File: src/rtl/expr_eval.sv
// Evaluates the longest valid prefix of an ASCII arithmetic stream (+, *, one level of parens),
// one character per clock, with sticky overflow and syntax-error flags.
module expr_eval #(
   parameter int W = 16
) (
   input  logic         clk,
   input  logic         clr,
   input  logic [7:0]   in,
   output logic [W-1:0] value,
   output logic         done,
   output logic         ovf,
   output logic         bad
);

   typedef enum logic [3:0] {
      START, Z, N1, N2, OP, LP, PZ, PN1, PN2, POP, RP, DEAD
   } state_t;

   localparam logic [W-1:0] ONE = {{(W-1){1'b0}}, 1'b1};
   localparam logic [W-1:0] TEN = {{(W-4){1'b0}}, 4'd10};

   // Results carry the truncated value in [W-1:0] and a "discarded bits nonzero" flag in [W].
   function automatic logic [W:0] mul_t(input logic [W-1:0] a, input logic [W-1:0] b);
      logic [2*W-1:0] f;
      f = {{W{1'b0}}, a} * {{W{1'b0}}, b};
      return {|f[2*W-1:W], f[W-1:0]};
   endfunction

   function automatic logic [W:0] add_t(input logic [W-1:0] a, input logic [W-1:0] b);
      logic [2*W-1:0] f;
      f = {{W{1'b0}}, a} + {{W{1'b0}}, b};
      return {|f[2*W-1:W], f[W-1:0]};
   endfunction

   state_t       state, n_state;
   logic [W-1:0] sum, prod, cur, isum, iprod, icur;
   logic [W-1:0] n_sum, n_prod, n_cur, n_isum, n_iprod, n_icur;
   logic         hit, n_done;

   logic is_dig, is_zero, is_nz, is_op, is_mul, is_lp, is_rp;
   assign is_dig  = (in >= 8'h30) && (in <= 8'h39);
   assign is_zero = (in == 8'h30);
   assign is_nz   = is_dig && !is_zero;
   assign is_mul  = (in == 8'h2A);
   assign is_op   = is_mul || (in == 8'h2B);
   assign is_lp   = (in == 8'h28);
   assign is_rp   = (in == 8'h29);

   logic [W-1:0] dig;
   assign dig = {{(W-4){1'b0}}, in[3:0]};

   // Candidate arithmetic for each kind of accepted character.
   logic [W:0] c10, c2, pc, spc, ic10, ic2, ipc, ispc, vpc, vsum;
   assign c10  = mul_t(cur, TEN);
   assign c2   = add_t(c10[W-1:0], dig);
   assign pc   = mul_t(prod, cur);
   assign spc  = add_t(sum, pc[W-1:0]);
   assign ic10 = mul_t(icur, TEN);
   assign ic2  = add_t(ic10[W-1:0], dig);
   assign ipc  = mul_t(iprod, icur);
   assign ispc = add_t(isum, ipc[W-1:0]);

   always_comb begin
      n_state = DEAD;
      case (state)
         START, OP: if (is_zero) n_state = Z;  else if (is_nz) n_state = N1;  else if (is_lp) n_state = LP;
         Z:         if (is_op)   n_state = OP;
         N1:        if (is_dig)  n_state = N2; else if (is_op) n_state = OP;
         N2:        if (is_op)   n_state = OP;
         LP, POP:   if (is_zero) n_state = PZ; else if (is_nz) n_state = PN1;
         PZ, PN2:   if (is_op)   n_state = POP; else if (is_rp) n_state = RP;
         PN1:       if (is_dig)  n_state = PN2; else if (is_op) n_state = POP; else if (is_rp) n_state = RP;
         RP:        if (is_op)   n_state = OP;
         default:   n_state = DEAD;
      endcase
   end

   // Arithmetic is keyed on the destination state, so DEAD naturally leaves everything alone.
   always_comb begin
      // NOTE: every output gets a default first so no path can infer a latch.
      n_sum   = sum;
      n_prod  = prod;
      n_cur   = cur;
      n_isum  = isum;
      n_iprod = iprod;
      n_icur  = icur;
      hit     = 1'b0;
      case (n_state)
         Z, N1:   n_cur = dig;
         N2:      begin n_cur = c2[W-1:0]; hit = c10[W] | c2[W]; end
         OP:      if (is_mul) begin
                     n_prod = pc[W-1:0];
                     hit    = pc[W];
                  end else begin
                     n_sum  = spc[W-1:0];
                     n_prod = ONE;
                     hit    = pc[W] | spc[W];
                  end
         LP:      begin n_isum = '0; n_iprod = ONE; n_icur = '0; end
         PZ, PN1: n_icur = dig;
         PN2:     begin n_icur = ic2[W-1:0]; hit = ic10[W] | ic2[W]; end
         POP:     if (is_mul) begin
                     n_iprod = ipc[W-1:0];
                     hit     = ipc[W];
                  end else begin
                     n_isum  = ispc[W-1:0];
                     n_iprod = ONE;
                     hit     = ipc[W] | ispc[W];
                  end
         RP:      begin n_cur = ispc[W-1:0]; hit = ipc[W] | ispc[W]; end
         default: ;
      endcase
   end

   assign n_done = (n_state == Z) || (n_state == N1) || (n_state == N2) || (n_state == RP);
   assign vpc    = mul_t(n_prod, n_cur);
   assign vsum   = add_t(n_sum, vpc[W-1:0]);

   always_ff @(posedge clk or posedge clr) begin
      if (clr) begin
         state <= START;
         sum   <= '0;
         prod  <= ONE;
         cur   <= '0;
         isum  <= '0;
         iprod <= ONE;
         icur  <= '0;
         value <= '0;
         done  <= 1'b0;
         ovf   <= 1'b0;
         bad   <= 1'b0;
      end else begin
         // NOTE: non-blocking assignments so every register samples pre-edge values.
         state <= n_state;
         sum   <= n_sum;
         prod  <= n_prod;
         cur   <= n_cur;
         isum  <= n_isum;
         iprod <= n_iprod;
         icur  <= n_icur;
         done  <= n_done;
         if (n_done) value <= vsum[W-1:0];
         ovf   <= ovf | hit | (n_done & (vpc[W] | vsum[W]));
         bad   <= bad | (n_state == DEAD);
      end
   end

endmodule

File: config.mk
export PLATFORM = asap7
export DESIGN_NAME = expr_eval
export DESIGN_NICKNAME = d
export VERILOG_FILES = /design/src/rtl/expr_eval.sv
export SDC_FILE = /design/constraint.sdc
export NUM_CORES = 2
export LEC_CHECK = 0
export ABC_AREA = 1
export BUFFER_PORTS_ARGS = -buffer_cell BUFx2_ASAP7_75t_R
export CAP_MARGIN = 10
export CORE_UTILIZATION = 50
export CORNER = TC
export DETAILED_ROUTE_END_ITERATION = 6
export GPL_TIMING_DRIVEN = 0
export PLACE_DENSITY = 0.77
export RECOVER_POWER = 50
export SYNTH_ARGS = -nofsm -noshare
export SYNTH_HDL_FRONTEND = slang
export SYNTH_SLANG_ARGS = --single-unit
export TNS_END_PERCENT = 30
File: constraint.sdc
# times in ps, capacitances in fF
create_clock -name clk -period 4900 [get_ports clk]
set_clock_uncertainty 15 [all_clocks]
set_input_delay 980 -clock clk [delete_from_list [all_inputs] [get_ports clk]]
set_output_delay 980 -clock clk [all_outputs]
set_load 5 [all_outputs]
==> impl_summary.log <==
[metrics] result of the run: completed
[metrics] clock net sink count: 119
[metrics] cts-stage hold buffer count: 0
[metrics] later-pin clock latency in the skew report: 80 ps
[metrics] Async SR Flop Fraction: 100.0%
[metrics] maximum count of clock buffers along a single path: 2
[metrics] peak clock frequency supported by timing: 399.6 MHz
[metrics] final-layout fill cell count: 4948
[metrics] top cell family by delay on the critical path: simple AND/OR/NAND/NOR gates
[metrics] height of the chip: 33.27 µm
[metrics] final routed DRC violation total: 0
[metrics] post-DR wirelength/cell: 2.060 µm
[metrics] number of buffers created by CTS: 17
[metrics] global-route wire length before repair: 16.59 mm
[metrics] violation count after the first detailed-route iteration: 784
[metrics] Post-synth top flop: DFFASRHQNx1
[metrics] GRT Util Overall: 11.47%
[metrics] Final Wtd Congestion: 0.6507
[metrics] register cell area after layout: 45.11 µm²
[metrics] standard cell with the maximum stage delay on the critical path: FAx1
[metrics] area of the core region: 969.1 µm²
[metrics] routed length on M4: 1.282 mm
[metrics] final standard cell utilization of the core: 52.79%
[metrics] synth-to-layout area growth: 4.637%
[metrics] FP Rows: 115
[metrics] post-route clock period utilization: 51.07%
[metrics] critical path startpoint category: input port
[metrics] leading post-synthesis cells by cell area: FAx1, NOR2x1, INVx1
[metrics] HP Class: reg2reg
[metrics] setup repair bufs after CTS: 0
[metrics] maximum capacitance violations: 0
[metrics] RSZ-0062 raised after global routing: false
[metrics] I/O pin count: 29
[metrics] Final Hold Slack: 41.85 ps
[metrics] Worst slew margin: 16.61%
[metrics] most frequent cell after synthesis: INVx1
[metrics] via count of the first global-routing pass: 33290
[metrics] area of the multi-input gates: 374.6 µm²
[metrics] post-synthesis instance total: 4553
[metrics] data arrival time at the worst-slack endpoint: 2538 ps
[metrics] total number of vias: 34540
[metrics] clock-pin slew on the worst setup and hold paths: 13 ps
[metrics] Port Buffer Count: 26
[metrics] leftover overflow at the end of global routing: 0
[metrics] share of final-layout standard cells stronger than drive strength 1: 22.72%
[metrics] maximum fanout encountered on the critical timing path: 10
[metrics] critical path data required time: 4936 ps
[metrics] max-slew violation count: 0
[metrics] M3 routed wirelength: 5.641 mm
[metrics] setup violation total in the final timing report: 0
[metrics] number of iterations in the first detailed-routing pass: 4
[metrics] number of diodes: 0
[metrics] Buffers & Inverters on Critical Path: 8
[metrics] Die Width: 33.27 µm
[metrics] endpoint class of the critical path: register
[metrics] number of synthesized register bits: 119
[metrics] buffer type at the clock tree root: BUFx8
[metrics] library cell with the largest summed area after synthesis: FAx1
[metrics] Setup Crit Path Kind: in2reg
[metrics] aggregate routed wire length: 10.34 mm
[metrics] Post-CTS Resized: 0
[metrics] starting density of the core: 50.45%
[metrics] sequential-to-total area share from yosys stat: 9.226%
[metrics] number of warning messages in the yosys log: 1
[metrics] post-synthesis instance area: 488.9 µm²
[metrics] post-layout min period: 2502 ps
[metrics] fraction of synthesized cell area taken by the top area cell type: 25.17%
[metrics] layout net count: 5331
[metrics] Routed M2 length: 3.164 mm
[metrics] measured slew at the worst slew-check pin: 266.8 ps
[metrics] largest net degree at the start of global routing: 47
[metrics] Slowest Stage Delay on Critical Path: 77 ps
[metrics] number of antenna-violating nets in the routed design: 0
[metrics] Final Hold Vio Count: 0
[metrics] drt via density: 6.882
[metrics] synth unique cells: 44
[metrics] post-route setup TNS: 0 ps
[metrics] clock tree from TritonCTS: built
[metrics] most numerous cell types in the synthesized netlist: INVx1, NOR2x1, FAx1
[metrics] DPL Wire Length: 8.941 mm
[metrics] per-instance average area after synthesis: 0.1074 µm²
[metrics] number of levels in the clock H-tree: 4
[metrics] area enclosed by the die boundary: 0.001107 mm²
-- worst paths after layout --
kind,to,cells past startpoint,slack [ps],startpoint
min in group asynchronous,icur[0],2,951,clr
max in group asynchronous,prod[0],4,3552,clr
min reg2reg,value[15],1,42,value[15]
max reg2reg,ovf,55,2937,cur[1]
min,value[15],1,42,value[15]
max,ovf,55,2398,in[6]
-- per-stage QoR --
stage	std cells	cell area [µm²]	setup WS (ps)
finish	5019	511.6	2398
global route	5019	511.6	2339
CTS	5019	512.5	2427
detailed placement	4987	505.3	2348
global placement	4985	504.4	2356
floorplan	4671	494.1	2518
-- flip-flops by register name, indices dropped and copies added, names as in the netlist, 4 cells and up --
signal	flops
cur	16
icur	16
iprod	16
isum	16
prod	16
state	4
sum	16
value	16
-- metal layers --
layer,global-route usage [%],share of wire (%),up-vias
M6,0,0,0
M2,25.47,31,19730
M3,25.99,55,2495
M4,2.026,12,207
M7,0,0,-
M5,1.855,2.4,2
M1,-,-,12110
-- kinds of logic (layout without fill, tap and decap cells) --
group / Yosys count / in the layout / share of synthesized area [%]
XOR/XNOR: 386 / 386 / 12.68
other: 1 / 119 / 0.008946
buffers and inverters: 1432 / 1492 / 14.15
flip-flops: 119 / 119 / 9.226
AND/OR/NAND/NOR: 1509 / 1509 / 27.55
adder cells (fa/ha/maj): 613 / 613 / 25.44
AO/OA/AOI/OAI: 493 / 493 / 10.94
-- area by class of cell --
| type | instances | share of cell area [%] |
|---|---|---|
| Sequential cell | 119 | 8.818 |
| Buffer | 203 | 2.975 |
| Timing Repair Buffer | 28 | 0.3990 |
| Inverter | 1229 | 10.53 |
| Tie cell | 119 | 1.017 |
| Multi-Input combinational cell | 3001 | 73.22 |
| Tap cell | 288 | 1.642 |
| Clock buffer | 23 | 1.248 |
| Clock inverter | 9 | 0.1510 |
-- cell usage in the layout (no fill, tap or decap), types with 43 or more instances in the layout --
| master | netlist | routed |
|---|---|---|
| DFFASRHQNx1 | 119 | 119 |
| NAND2x1 | 274 | 274 |
| AND2x2 | 323 | 323 |
| INVx1 | 1220 | 1220 |
| OAI21x1 | 78 | 78 |
| AO21x1 | 174 | 174 |
| OA21x2 | 43 | 43 |
| AO32x1 | 53 | 53 |
| AND3x1 | 86 | 86 |
| NOR2x1 | 729 | 729 |
| BUFx2 | 191 | 220 |
| AOI21x1 | 79 | 79 |
| XNOR2x2 | 56 | 56 |
| FAx1 | 603 | 603 |
| XOR2x2 | 325 | 325 |
| TIEHIx1 | 1 | 119 |
Power is left out: the tool's default activity adds up to more than one toggle a clock period on the data nets, which glitch-free logic cannot reach.
